$ cat config.mk
export PLATFORM = ihp-sg13g2
export DESIGN_NAME = seq_mult_param
export DESIGN_NICKNAME = d
export VERILOG_FILES = /design/src/rtl/mult_pkg.sv /design/src/rtl/mult_cond_neg.sv /design/src/rtl/seq_mult_param.sv
export SDC_FILE = /design/constraint.sdc
export NUM_CORES = 1
export LEC_CHECK = 0
export BUFFER_PORTS_ARGS = -buffer_cell sg13g2_buf_4
export CAP_MARGIN = 0
export CELL_PAD_IN_SITES_DETAIL_PLACEMENT = 1
export CELL_PAD_IN_SITES_GLOBAL_PLACEMENT = 2
export CORE_MARGIN = 18
export CORE_UTILIZATION = 42
export DETAILED_ROUTE_END_ITERATION = 8
export HOLD_SLACK_MARGIN = 0.03
export PLACE_DENSITY_LB_ADDON = 0.15
export SETUP_SLACK_MARGIN = 0.5
export SLEW_MARGIN = 0
export SYNTH_ARGS = -nofsm -noshare
export SYNTH_HDL_FRONTEND = slang
export SYNTH_SLANG_ARGS = --single-unit
$ cat constraint.sdc
create_clock -name CLK -period 6.1 [get_ports CLK]
set_input_delay 1.22 -clock CLK [delete_from_list [all_inputs] [get_ports CLK]]
set_output_delay 1.22 -clock CLK [all_outputs]
set_load 0.05 [all_outputs]
$ cat src/rtl/mult_pkg.sv
// Shared types and constants for the parametrised sequential multiplier.
package mult_pkg;

    typedef enum logic [1:0] {
        IDLE = 2'd0,
        CALC = 2'd1,
        DONE = 2'd2
    } state_e;

    localparam int DEF_WIDTH = 32;

    function automatic int cnt_width(input int w);
        return $clog2(w + 1);
    endfunction

endpackage

$ cat src/rtl/mult_cond_neg.sv
// Conditional two's complement negation: out = en ? -in : in.
module mult_cond_neg #(
    parameter int N = 32
) (
    input  logic [N-1:0] in,
    input  logic         en,
    output logic [N-1:0] out
);

    assign out = en ? (~in + {{(N-1){1'b0}}, 1'b1}) : in;

endmodule

$ cat src/rtl/seq_mult_param.sv
// Sequential shift-add multiplier with per-operand sign mode and valid/ready
// handshakes; one exact 2*WIDTH-bit product per transaction.
module seq_mult_param
    import mult_pkg::*;
#(
    parameter int WIDTH = DEF_WIDTH,
    parameter int CNT_W = cnt_width(WIDTH)
) (
    input  logic               CLK,
    input  logic               reset_n,
    input  logic               in_valid,
    output logic               in_ready,
    input  logic [WIDTH-1:0]   in_a,
    input  logic [WIDTH-1:0]   in_b,
    input  logic               a_signed,
    input  logic               b_signed,
    output logic [2*WIDTH-1:0] out,
    output logic               out_valid,
    input  logic               out_ready
);

    state_e             state_q, state_d;
    logic [2*WIDTH:0]   acc_q, acc_d;
    logic [WIDTH-1:0]   ma_q, ma_d;
    logic [WIDTH-1:0]   mb_q, mb_d;
    logic [CNT_W-1:0]   cnt_q, cnt_d;
    logic               neg_q, neg_d;
    logic [2*WIDTH-1:0] out_q, out_d;
    logic               out_valid_q, out_valid_d;
    logic               in_ready_q, in_ready_d;

    logic               a_neg, b_neg;
    logic [WIDTH-1:0]   a_mag, b_mag;
    logic [WIDTH:0]     acc_sum;
    logic [2*WIDTH:0]   acc_step;
    logic [2*WIDTH-1:0] prod_out;

    assign a_neg = a_signed & in_a[WIDTH-1];
    assign b_neg = b_signed & in_b[WIDTH-1];

    mult_cond_neg #(.N(WIDTH)) u_neg_a (.in(in_a), .en(a_neg), .out(a_mag));
    mult_cond_neg #(.N(WIDTH)) u_neg_b (.in(in_b), .en(b_neg), .out(b_mag));

    // Upper half is WIDTH+1 bits so the add never loses its carry before the shift.
    assign acc_sum  = acc_q[2*WIDTH:WIDTH] + {1'b0, (mb_q[0] ? ma_q : {WIDTH{1'b0}})};
    assign acc_step = {acc_sum, acc_q[WIDTH-1:0]} >> 1;

    mult_cond_neg #(.N(2*WIDTH)) u_neg_p (
        .in (acc_step[2*WIDTH-1:0]),
        .en (neg_q),
        .out(prod_out)
    );

    always_comb begin
        state_d     = state_q;
        acc_d       = acc_q;
        ma_d        = ma_q;
        mb_d        = mb_q;
        cnt_d       = cnt_q;
        neg_d       = neg_q;
        out_d       = out_q;
        out_valid_d = out_valid_q;
        in_ready_d  = in_ready_q;
        case (state_q)
            IDLE: begin
                in_ready_d = 1'b1;
                if (in_ready_q && in_valid) begin
                    ma_d       = a_mag;
                    mb_d       = b_mag;
                    // A zero operand forces a positive result, never negative zero.
                    neg_d      = (a_neg ^ b_neg) & (|in_a) & (|in_b);
                    acc_d      = '0;
                    cnt_d      = '0;
                    in_ready_d = 1'b0;
                    state_d    = CALC;
                end
            end
            CALC: begin
                acc_d = acc_step;
                mb_d  = mb_q >> 1;
                cnt_d = cnt_q + 1'b1;
                if (cnt_q == CNT_W'(WIDTH - 1)) begin
                    out_d       = prod_out;
                    out_valid_d = 1'b1;
                    state_d     = DONE;
                end
            end
            DONE: begin
                if (out_ready) begin
                    out_valid_d = 1'b0;
                    in_ready_d  = 1'b1;
                    state_d     = IDLE;
                end
            end
            default: state_d = IDLE;
        endcase
    end

    always_ff @(posedge CLK or negedge reset_n) begin
        if (!reset_n) begin
            state_q     <= IDLE;
            acc_q       <= '0;
            ma_q        <= '0;
            mb_q        <= '0;
            cnt_q       <= '0;
            neg_q       <= 1'b0;
            out_q       <= '0;
            out_valid_q <= 1'b0;
            in_ready_q  <= 1'b0;
        end else begin
            state_q     <= state_d;
            acc_q       <= acc_d;
            ma_q        <= ma_d;
            mb_q        <= mb_d;
            cnt_q       <= cnt_d;
            neg_q       <= neg_d;
            out_q       <= out_d;
            out_valid_q <= out_valid_d;
            in_ready_q  <= in_ready_d;
        end
    end

    assign out       = out_q;
    assign out_valid = out_valid_q;
    assign in_ready  = in_ready_q;

endmodule

## After elaboration in Yosys (flattened, before gate mapping)

Cells that the tools add are included.

| operators by class | value |
|---|---|
| add/subtract/negate cells | 5 |
| equality and inequality tests | 6 |
| mux-type cells | 20 |
| bitwise gates (word level) | 8 |
| reduce and logical (&&, ||, !) cells | 13 |

Operator list:

| operator | count |
|---|---|
| $pmux W65 S2 | 1 |
| $mux W32 | 4 |
| $mux W65 | 1 |
| $add A32 B1 Y32 const B | 2 |
| $add A64 B1 Y64 const B | 1 |
| $mux W64 | 1 |
| $not A32 Y32 | 2 |
| $not A64 Y64 | 1 |
| $pmux W32 S2 | 1 |
| $reduce_or A32 Y1 | 2 |
| $add A33 B32 Y33 | 1 |
| $pmux W6 S2 | 1 |
| $reduce_and A2 Y1 | 4 |
| $add A6 B1 Y6 const B | 1 |
| $eq A6 B5 Y1 const B | 1 |
| $mux W2 | 3 |
| $mux W6 | 1 |
| $ne A2 B2 Y1 const B | 3 |
| $pmux W2 S3 | 1 |
| $reduce_and A3 Y1 | 2 |
| $reduce_bool A2 Y1 | 3 |
| $and A1 B1 Y1 | 4 |
| $mux W1 | 4 |
| $pmux W1 S2 | 2 |
| other kinds (5) | 5 |

| word-level totals | value |
|---|---|
| register bits after elaboration | 204 |
| input bits | 70 |

## Depth between registers and ports, before layout

Gate-level depths: netlist (run 1).

| depth | value |
|---|---|
| depth in word-level cells | 5 |
| depth in mapped cells | 20 |

## Modules after synthesis

From an unflattened synthesis (run 1), not the netlist that was laid out.

| second synthesis, totals | value |
|---|---|
| cells, all modules | 1701 |
| area total of the unflattened synthesis | 25667.2 um^2 |

By module, submodules not included:

| module | instances | cells an instance | area each (um^2) | sequential area each (um^2) |
|---|---|---|---|---|
| seq_mult_param | 1 | 1277 | 20926.2 | 9895.7 |
| mult_cond_neg (u_neg_p) | 1 | 228 | 2534.7 | 0.0 |
| mult_cond_neg (u_neg_a ...) | 2 | 98 | 1103.2 | 0.0 |

## Worst setup path after synthesis (run 1)

Ideal clock, no wire load.

| timing | value |
|---|---|
| kind | input to register |
| start | in in_a[1] |
| end | reg neg_q |
| setup time | 131 ps |
| arrival | 3454 ps |
| required time | 5969 ps |
| slack | 2516 ps |
| cell stages on the path | 20 |
| buffers on the path | 7 |
| cells stage by stage | buf_2 > nor4_1 > and4_1 > buf_1 > and4_1 > buf_1 > and4_1 > buf_1 > and4_1 > buf_1 > and3_1 > buf_1 > nand3b_1 > buf_1 > nor4_1 > nand2b_1 > nor4_1 > nor3_1 > nor2_1 > a22oi_1 |

| on the way | value |
|---|---|
| word-level cells in the longest chain between the ends | 3 |

RTL lines:

| element | line | source |
|---|---|---|
| start, declared | seq_mult_param.sv:13 | `input logic [WIDTH-1:0] in_a,` |
| $reduce_or A32 Y1 | seq_mult_param.sv:71 | `neg_d = (a_neg ^ b_neg) & (\|in_a) & (\|in_b);` |
| $and A1 B1 Y1 (2 in series) | seq_mult_param.sv:71 |  |
| end signal, assigned | seq_mult_param.sv:116 | `neg_q <= neg_d;` |
| end, declared | seq_mult_param.sv:27 | `logic neg_q, neg_d;` |

Every way passes these cells.
A chain may end at the register's enable or synchronous reset.

## Worst setup path in the final report (run 1)

| timing | value |
|---|---|
| start | reg mb_q[0] |
| end | reg out_q[63] (netlist: out[63]) |

| on the way | value |
|---|---|
| word-level cells in the longest chain between the ends | 5 |

RTL lines:

| element | line | source |
|---|---|---|
| start, declared | seq_mult_param.sv:25 | `logic [WIDTH-1:0] mb_q, mb_d;` |
| start signal, assigned | seq_mult_param.sv:114 | `mb_q <= mb_d;` |
| $mux W32 (*) | seq_mult_param.sv:45 | `assign acc_sum = acc_q[2*WIDTH:WIDTH] + {1'b0, (mb_q[0] ? ma_q : {WIDTH{1'b0}})};` |
| $add A33 B32 Y33 (*) | seq_mult_param.sv:45 |  |
| $not A64 Y64 | mult_cond_neg.sv:10 | `assign out = en ? (~in + {{(N-1){1'b0}}, 1'b1}) : in;` |
| $add A64 B1 Y64 | mult_cond_neg.sv:10 |  |
| $mux W64 (*) | mult_cond_neg.sv:10 |  |
| end signal, assigned | seq_mult_param.sv:117 | `out_q <= out_d;` |
| end, declared | seq_mult_param.sv:28 | `logic [2*WIDTH-1:0] out_q, out_d;` |

Every way passes the cells marked *; elsewhere a longest branch is shown, timed or not.

==> impl_metrics.toml, run 1 <==
[run_status]
status = "completed"

[placed_design]
dp_cells = 1943
place.gp.congestion = 0.5108
portBuffers = 135
dpl.hpwl_um = 46040
place_area_sq_um = 27030

[die]
die_x_um = 285.8
initial_core_util_pct = 42.81
die_y_um = 285.8
coreArea_sq_um = 61210
die_area_sq_um = 81670
rows = 65
io_pins = 136
tapCellCount = 0

[cts]
htree_levels = 2
cts_made_buffers = 31
cts_setup_buffers = 0
clk_latency_ns = 0.31
cts_tree = "built"
clkSinkCount = 202
cts_root_buffer = "buf_8"
clk_pin_slew_ns = 0.03
clk_path_buf_depth = 3
holdBufCountCts = 0
cts_resized = 0

[drt]
drtIter0Drc = 555
vias = 12720
drc = 0
totalWireLength_um = 57170
routedWlPerCell_um = 28.92
firstDrtPassIters = 5
wl_metal4_um = 821
postRouteAntennaNets = 0
metal2Wirelength_um = 30550
wl_metal3_um = 25800
viasPerCell = 6.435

[flow_run]
maxCapViolCount = 0

[timing]
tightest_slew_ns = 0.7426
drv_slew = 0
hold_viol = 0
max_freq_mhz = 254.1
rsz0062_at_grt = "no"
setup_viol = 0
setup_tns_ns = 0
fin_skew_ns = 0.01235
drv_fanout = 0
slew-limit-headroom_pct = 70.38
fin_crit_sh_pct = 64.53
finalCriticalPeriod_ns = 3.936

[synth]
synth_area_sq_um = 26210
synth_area_per_cell_sq_um = 13.95
synth_seq_cells = 202
ys.flop_type = "dfrbpq_1"
ys_seq_area_share_pct = 37.77
synthDistinctLibCells = 39
syn_nets = 1949
synth_cells = 1879
ys.warnings.count = 1

[setup_path]
critPathLaunch = "mb_q[0]$_DFFE_PN0P_"
worstPathMaxFanout = 8
cpMostUsedCell = "buf_1"
rr_startpoint = "mb_q[0]$_DFFE_PN0P_"
startpoint_type = "flip-flop"
cp_slowest_stage_delay_ns = 0.39
criticalPathCategory = "reg2reg"
cp.required_ns = 6.27
endpoint_kind = "flip-flop"
crit_chain = "buf_1 > buf_1 > buf_1 > buf_1 > and2_1 > a221oi_1 > a221oi_1 > nor4_1 > nor4_1 > and4_2 > nand4_1 > nor4_2 > nand4_1 > or3_1 > o21ai_1 > nand4_1"
regToRegSetupSlack_ns = 2.16
cp_data_arrival_time_ns = 4.10
critPathSlowestCell = "nand4_1"

[finish]
fillers = 4267
final_area_sq_um = 28460
multi_input_area_sq_um = 13440
area_delta_synth_final_pct = 8.620
final_nets = 2046
seq_area_sq_um = 9896
stdcell_count = 1977
diodes = 0
post-route-util_pct = 46.50
drive_gt1_share_pct = 9.408

[power_and_ir_drop]
power_uw = 6908
peakVddDrop_mv = 7.260
static-leakage-power_uw = 2.030
powerDensity_nw_per_um2 = 242.7

[grt]
grt_max_degree = 9
overflow = 0
grt_pass1_vias = 13450
antenna_found_initial = 0
grt_pass1_wl_um = 90210
grt.total_usage_pct = 9.142

[worst_hold_path]
hold_start = "out[19]$_DFFE_PN0P_"
hold_class = "reg2reg"
[routing by layer]
layer / vias up / global-route usage, % / part of all wire, %
Metal2: 5947 / 22.32 / 53
Metal1: 6648 / - / -
Metal4: 0 / 0.1159 / 1.4
Metal5: - / 0 / 0
Metal3: 127 / 14.88 / 45
[power by group]
part | internal (uW) | switching (uW)
Combinational | 1120 | 1780
Clock | 746 | 417
Sequential | 2500 | 344
Total | 4360 | 2540
[cell usage in the layout (no fill, tap or decap), drive strengths merged, types with 28 or more instances in the layout]
cell type  Yosys  layout
inv           93      93
nor3          46      46
xnor2         91      91
o21ai        244     244
nor2b         34      34
nor4          28      28
nand2        235     235
nand3         57      57
a21oi         66      66
xor2          83      83
nand4         30      30
and2          36      36
buf          240     338
a21o          28      28
nand2b        31      31
dfrbpq       202     202
nor2         120     120
a22oi         94      94
[critical path, delay by kind of cell, from the launching register on]
kind | cells | cell delay, ns
flip-flops | 1 | 0.21
AO/OA/AOI/OAI | 3 | 0.63
AND/OR/NAND/NOR | 9 | 2.15
buffers and inverters | 4 | 0.78
[worst paths after layout]
check | cells past startpoint | to
max | 16 | out[63]$_DFFE_PN0P_
max in group asynchronous | 7 | out[25]$_DFFE_PN0P_
min reg2reg | 2 | out[19]$_DFFE_PN0P_
max reg2reg | 16 | out[63]$_DFFE_PN0P_
min | 2 | out[19]$_DFFE_PN0P_
min in group asynchronous | 1 | ma_q[18]$_DFFE_PN0P_
[metrics by stage]
step	worst slack, ns	hold slack, ns
global placement	1.844	0.2744
global route	1.734	0.2947
detailed placement	1.796	0.2781
finish	2.164	0.2818
floorplan	2.516	0.2645
CTS	2.121	0.2858
[Yosys cell counts, types with 36 or more instances]
master,n,area share [%]
o21ai_1,244,8.4
and2_1,36,1.2
nand2_1,235,6.5
nor3_1,46,1.6
inv_1,92,1.9
a21oi_1,66,2.3
a22oi_1,94,3.9
nor2_1,118,3.3
dfrbpq_1,202,38
xnor2_1,91,5.0
xor2_1,83,4.6
buf_1,182,5.0
nand3_1,57,2.0
[cell type report]
cell class                 count  share of cell area [%]
clock buffer                  34                   5.036
inverter                      93                   1.785
timing repair buffer         304                   11.19
sequential                   202                   34.77
multi-input combinational   1344                   47.22
[sequential cells by signal, indices dropped and copies added, names as in the netlist]
register,count
out,64
state_q,2
ma_q,32
acc_q,63
cnt_q,6
in_ready,1
neg_q,1
out_valid,1
mb_q,32
[kinds of logic after synthesis]
kind of cell    count (synthesis)  synth area share, %
compound gates                450                16.98
buf+inv                       333                10.95
xor+xnor                      174                9.639
simple gates                  703                23.46
flops                         202                37.77
mux                            17                1.205
Note: power is estimated with default switching activity, not from simulation.
==> inputs of run 2 (changes only) <==
--- a/config.mk
+++ b/config.mk
@@ -10,7 +10,7 @@
 export CELL_PAD_IN_SITES_DETAIL_PLACEMENT = 1
 export CELL_PAD_IN_SITES_GLOBAL_PLACEMENT = 2
 export CORE_MARGIN = 18
-export CORE_UTILIZATION = 42
+export CORE_UTILIZATION = 39
 export DETAILED_ROUTE_END_ITERATION = 8
 export HOLD_SLACK_MARGIN = 0.03
 export PLACE_DENSITY_LB_ADDON = 0.15
==> constraint.sdc (replaced) <==
create_clock -name CLK -period 4.1 [get_ports CLK]
set_input_delay 0.82 -clock CLK [delete_from_list [all_inputs] [get_ports CLK]]
set_output_delay 0.82 -clock CLK [all_outputs]
set_load 0.05 [all_outputs]
==> impl_metrics.toml, run 2 (same netlist as run 1, synthesis figures left out) <==
[run_status]
status = "completed"

[die]
coreArea_sq_um = 66500
die_area_sq_um = 87150
initial_core_util_pct = 39.41
tapCellCount = 0
io_pins = 136
die_x_um = 295.2
die_y_um = 295.2
rows = 68

[timing]
drv_slew = 0
hold_viol = 0
drv_fanout = 0
setup_tns_ns = 0
tightest_slew_ns = 0.7408
setup_viol = 0
slew-limit-headroom_pct = 70.45
fin_crit_sh_pct = 79.67
rsz0062_at_grt = "no"
hold_ws_ns = 0.2814
max_freq_mhz = 306.1
fin_skew_ns = 0.01140
finalCriticalPeriod_ns = 3.267

[power_and_ir_drop]
power_switching_uw = 3841
peakVddDrop_mv = 15.15
p_comb_share_pct = 42.5
powerDensity_nw_per_um2 = 362.1
p_int_uw = 6505
pwr-share-seq_pct = 40.8
power_uw = 10350
static-leakage-power_uw = 2.350
swShare_pct = 37.12
clkPwrFrac_pct = 16.7

[cts]
cts_resized = 0
clkSinkCount = 202
cts_made_buffers = 31
cts_root_buffer = "buf_8"
htree_levels = 2
clk_latency_ns = 0.31
clk_pin_slew_ns = 0.03
cts_tree = "built"
clk_path_buf_depth = 3

[setup_path]
cp_data_arrival_time_ns = 3.46
cp_top_family = "simple AND/OR/NAND/NOR gates"
rr_startpoint = "acc_q[33]$_DFFE_PN0P_"
reg2reg_to = "out[63]$_DFFE_PN0P_"
worstPathMaxFanout = 7
crit_chain = "buf_1 > nand4_1 > and4_1 > a221oi_1 > a221oi_1 > a221oi_1 > and4_1 > and4_1 > nand4_1 > nor4_2 > nand4_1 > buf_4 > or3_1 > or4_1 > nand4_1"
crit_path_end = "out[63]$_DFFE_PN0P_"
cp.depth = 15
criticalPathCategory = "reg2reg"
cp.required_ns = 4.29
startpoint_type = "flip-flop"
cpMostUsedCell = "nand4_1"
endpoint_kind = "flip-flop"
worst-path-buf-inv = 2
critPathSlowestCell = "a221oi_1"
critPathLaunch = "acc_q[33]$_DFFE_PN0P_"
regToRegSetupSlack_ns = 0.83
ff2ff_path_depth = 15
cp_slowest_stage_delay_ns = 0.32

[finish]
fillers = 4735
stdcell_count = 1991
diodes = 0
final_nets = 2060
final_area_sq_um = 28580
largest_register_ffs = 64
drive_gt1_share_pct = 9.543
mostFrequentLayoutCells = "o21ai_1, nand2_1, dfrbpq_1"
seq_area_sq_um = 9896
area_delta_synth_final_pct = 9.056
multi_input_area_sq_um = 13440
final_common_cell = "o21ai_1"

[grt]
grt_pass1_wl_um = 93120
grt.busiest_layer = "Metal2"
grt_use_metal2_pct = 21.11
antenna_found_initial = 0
grt_use_metal3_pct = 14.65
grt_use_metal4_pct = 0
grt.total_usage_pct = 8.779
overflow = 0
grt_pass1_vias = 13610
grt_max_degree = 9

[placed_design]
place.gp.congestion = 0.5072
place_area_sq_um = 27100
dpl.hpwl_um = 47840
dp_cells = 1952
portBuffers = 135

[drt]
drtIter0Drc = 515
routedWlPerCell_um = 29.89
firstDrtPassIters = 4
totalWireLength_um = 59520
drc = 0
viasPerCell = 6.396
vias = 12730
postRouteAntennaNets = 0

[worst_hold_path]
hold_class = "reg2reg"
hold_start = "out[39]$_DFFE_PN0P_"

[flow_run]
maxCapViolCount = 0
run 2: worst min-delay path by stage:
stage | endpoint | slack (ns) | cells after the start
detailed placement | ma_q[22]$_DFFE_PN0P_ | 0.28 | 2
global placement | ma_q[22]$_DFFE_PN0P_ | 0.27 | 2
floorplan | cnt_q[4]$_DFFE_PN0P_ | 0.26 | 2
finish | out[39]$_DFFE_PN0P_ | 0.28 | 2
CTS | ma_q[22]$_DFFE_PN0P_ | 0.29 | 2
global route | out[37]$_DFFE_PN0P_ | 0.30 | 2
run 2: power groups by stage:
| stage | clock network [uW] | logic [uW] | registers (uW) |
|---|---|---|---|
| 3_5_place_dp | 0 | 4410 | 4250 |
| 4_1_cts | 1750 | 4430 | 4230 |
| 2_1_floorplan | 0 | 3480 | 4150 |
| 3_3_place_gp | 0 | 4320 | 4240 |
| 6_report | 1730 | 4400 | 4220 |
| 5_1_grt | 1830 | 4890 | 4310 |
run 2: through the flow:
stage / setup WS, ns / util, %
after floorplan: 0.9160 / -
after global placement: 0.6476 / 40.75
after detailed placement: 0.5551 / 40.75
after CTS: 0.6350 / 42.91
after global routing: 0.5195 / 42.97
final: 0.8335 / 42.97
run 2: worst min-delay path: stages, from the launching register on:
cell and delay, ns:
dfrbpq_1 0.18, nand2_1 0.04, o21ai_1 0.04
run 2: cell type report:
cell class              instances  area share (%)
inverters                      93           1.778
flip-flops and latches        202           34.63
multi-input cells            1344           47.03
clock buffers                  34           5.016
repair buffers                318           11.55
run 2: routing by layer:
layer | wire [um] | up-vias | part of all wire (%)
Metal1 | - | 6680 | -
Metal2 | 31360 | 5944 | 53
Metal3 | 27590 | 110 | 46
Metal4 | 565 | 0 | 0.95
Metal5 | 0 | - | 0
run 2: what timing repair did:
action	4_1_cts	5_1_grt
setup buffers	0	5
hold buffers	0	0
setup endpoints to repair	0	7
==> inputs of run 3 (changes only) <==
--- a/config.mk
+++ b/config.mk
@@ -10,7 +10,7 @@
 export CELL_PAD_IN_SITES_DETAIL_PLACEMENT = 1
 export CELL_PAD_IN_SITES_GLOBAL_PLACEMENT = 2
 export CORE_MARGIN = 18
-export CORE_UTILIZATION = 39
+export CORE_UTILIZATION = 35
 export DETAILED_ROUTE_END_ITERATION = 8
 export HOLD_SLACK_MARGIN = 0.03
 export PLACE_DENSITY_LB_ADDON = 0.15
==> constraint.sdc (replaced) <==
create_clock -name CLK -period 2.65 [get_ports CLK]
set_input_delay 0.53 -clock CLK [delete_from_list [all_inputs] [get_ports CLK]]
set_output_delay 0.53 -clock CLK [all_outputs]
set_load 0.05 [all_outputs]
==> impl_metrics.toml, run 3 (same netlist as run 1, synthesis figures left out) <==
[drt]
firstDrtPassIters = 5
vias = 13920
drtIter0Drc = 594
drc = 0
postRouteAntennaNets = 0
viasPerCell = 5.951
routedWlPerCell_um = 28.14
totalWireLength_um = 65810

[cts]
cts_tree = "built"
clk_path_buf_depth = 3
cts_made_buffers = 31
clk_pin_slew_ns = 0.03
cts_root_buffer = "buf_8"
clkSinkCount = 202
htree_levels = 2
holdBufCountCts = 0
clk_latency_ns = 0.33

[power_and_ir_drop]
static-leakage-power_uw = 2.615
power_uw = 17260
peakVddDrop_mv = 11.63
powerDensity_nw_per_um2 = 538.0

[die]
rows = 72
coreArea_sq_um = 74330
die_area_sq_um = 95870
die_x_um = 309.6
die_y_um = 309.6
tapCellCount = 0
initial_core_util_pct = 35.25
io_pins = 136

[timing]
fin_skew_ns = 0.01768
drv_fanout = 0
hold_viol = 0
tightest_slew_ns = 0.5677
max_freq_mhz = 371.5
setup_viol = 6
layout_setup_ws_ns = -0.04211
rsz0062_at_grt = "yes"
fin_crit_sh_pct = 101.6
drv_slew = 0
setup_tns_ns = -0.1800
finalCriticalPeriod_ns = 2.692
slew-limit-headroom_pct = 77.36

[finish]
post-route-util_pct = 43.16
area_delta_synth_final_pct = 22.43
largest_register_ffs = 64
final_nets = 2408
diodes = 0
fillers = 5358
drive_gt1_share_pct = 15.31
mostFrequentLayoutCells = "buf_1, o21ai_1, nand2_1"
final_common_cell = "buf_1"
final_area_sq_um = 32080

[run_status]
violations = "negative setup slack"
status = "complete, but fails checks"

[placed_design]
dpl.hpwl_um = 51730
place.gp.congestion = 0.5119
portBuffers = 135
place_area_sq_um = 29300

[grt]
overflow = 0
grt_pass1_vias = 14860
antenna_found_initial = 0
grt_max_degree = 9
grt_pass1_wl_um = 101000
grt.total_usage_pct = 8.700

[setup_path]
worstPathMaxFanout = 5
cp.required_ns = 2.85
cp_data_arrival_time_ns = 2.89
startpoint_type = "flip-flop"
endpoint_kind = "flip-flop"
criticalPathCategory = "reg2reg"

[worst_hold_path]
hold_class = "reg2reg"

[flow_run]
maxCapViolCount = 0
## run 3: path summary, 6_finish.rpt
| path | cells past startpoint | slack, ns | endpoint | startpoint |
|---|---|---|---|---|
| setup / recovery | 18 | -0.04 | out[61]$_DFFE_PN0P_ | mb_q[0]$_DFFE_PN0P_ |
| hold / removal | 2 | 0.28 | out[19]$_DFFE_PN0P_ | out[19]$_DFFE_PN0P_ |
| setup reg to reg | 18 | -0.04 | out[61]$_DFFE_PN0P_ | mb_q[0]$_DFFE_PN0P_ |
| hold reg to reg | 2 | 0.28 | out[19]$_DFFE_PN0P_ | out[19]$_DFFE_PN0P_ |
| max in group asynchronous | 4 | 1.47 | acc_q[18]$_DFFE_PN0P_ | reset_n |
| min in group asynchronous | 1 | 0.44 | mb_q[3]$_DFFE_PN0P_ | reset_n |
## run 3: metrics by stage
stage / setup WS, ns / std cells / hold WS, ns
6_report: -0.04211 / 2339 / 0.2815
5_1_grt: -0.2167 / 2339 / 0.2990
4_1_cts: -0.002782 / 2289 / 0.2868
3_5_place_dp: -0.4360 / 2210 / 0.2794
3_3_place_gp: -0.4214 / 2210 / 0.2744
2_1_floorplan: -0.04104 / 1879 / 0.2645
## run 3: critical path: stages (launching register included)
cell and delay, ns:
dfrbpq_1 0.18, buf_8 0.08, inv_1 0.05, nor4_2 0.16, a221oi_1 0.14, buf_2 0.13
a221oi_1 0.27, nor4_1 0.13, nor4_2 0.18, and4_2 0.21, nand4_1 0.11, buf_2 0.11
nor4_2 0.16, nand4_1 0.14, buf_4 0.11, or3_1 0.16, buf_2 0.09, a21o_1 0.11
nand3_1 0.03
## run 3: final cells by class
class,instances,area [sq um],area share [%]
clock buffer,34,1433,4.468
inverter,93,508.0,1.583
multi-input combinational,1344,13810,43.03
sequential,202,9912,30.89
timing repair buffer,666,6425,20.02
## run 3: power by group
group	total [uW]	internal, uW	switching (uW)
clock network	2690	1720	969
logic	8120	3420	4700
registers	6450	5760	688
## run 3: metal layers
metal   wire [um]  global-route usage, %  up-vias
Metal3      28790                  14.06      149
Metal5          0                      0        -
Metal4       1208                 0.2998        0
Metal1          -                      -     7398
Metal2      35810                  21.20     6373
## run 3: repair_timing
item | 4_1_cts | 5_1_grt
setup buffers | 45 | 50
resized for setup | 54 | 76
endpoints found under the setup margin | 51 | 57
cloned | 0 | 0
pin swaps | 41 | 63
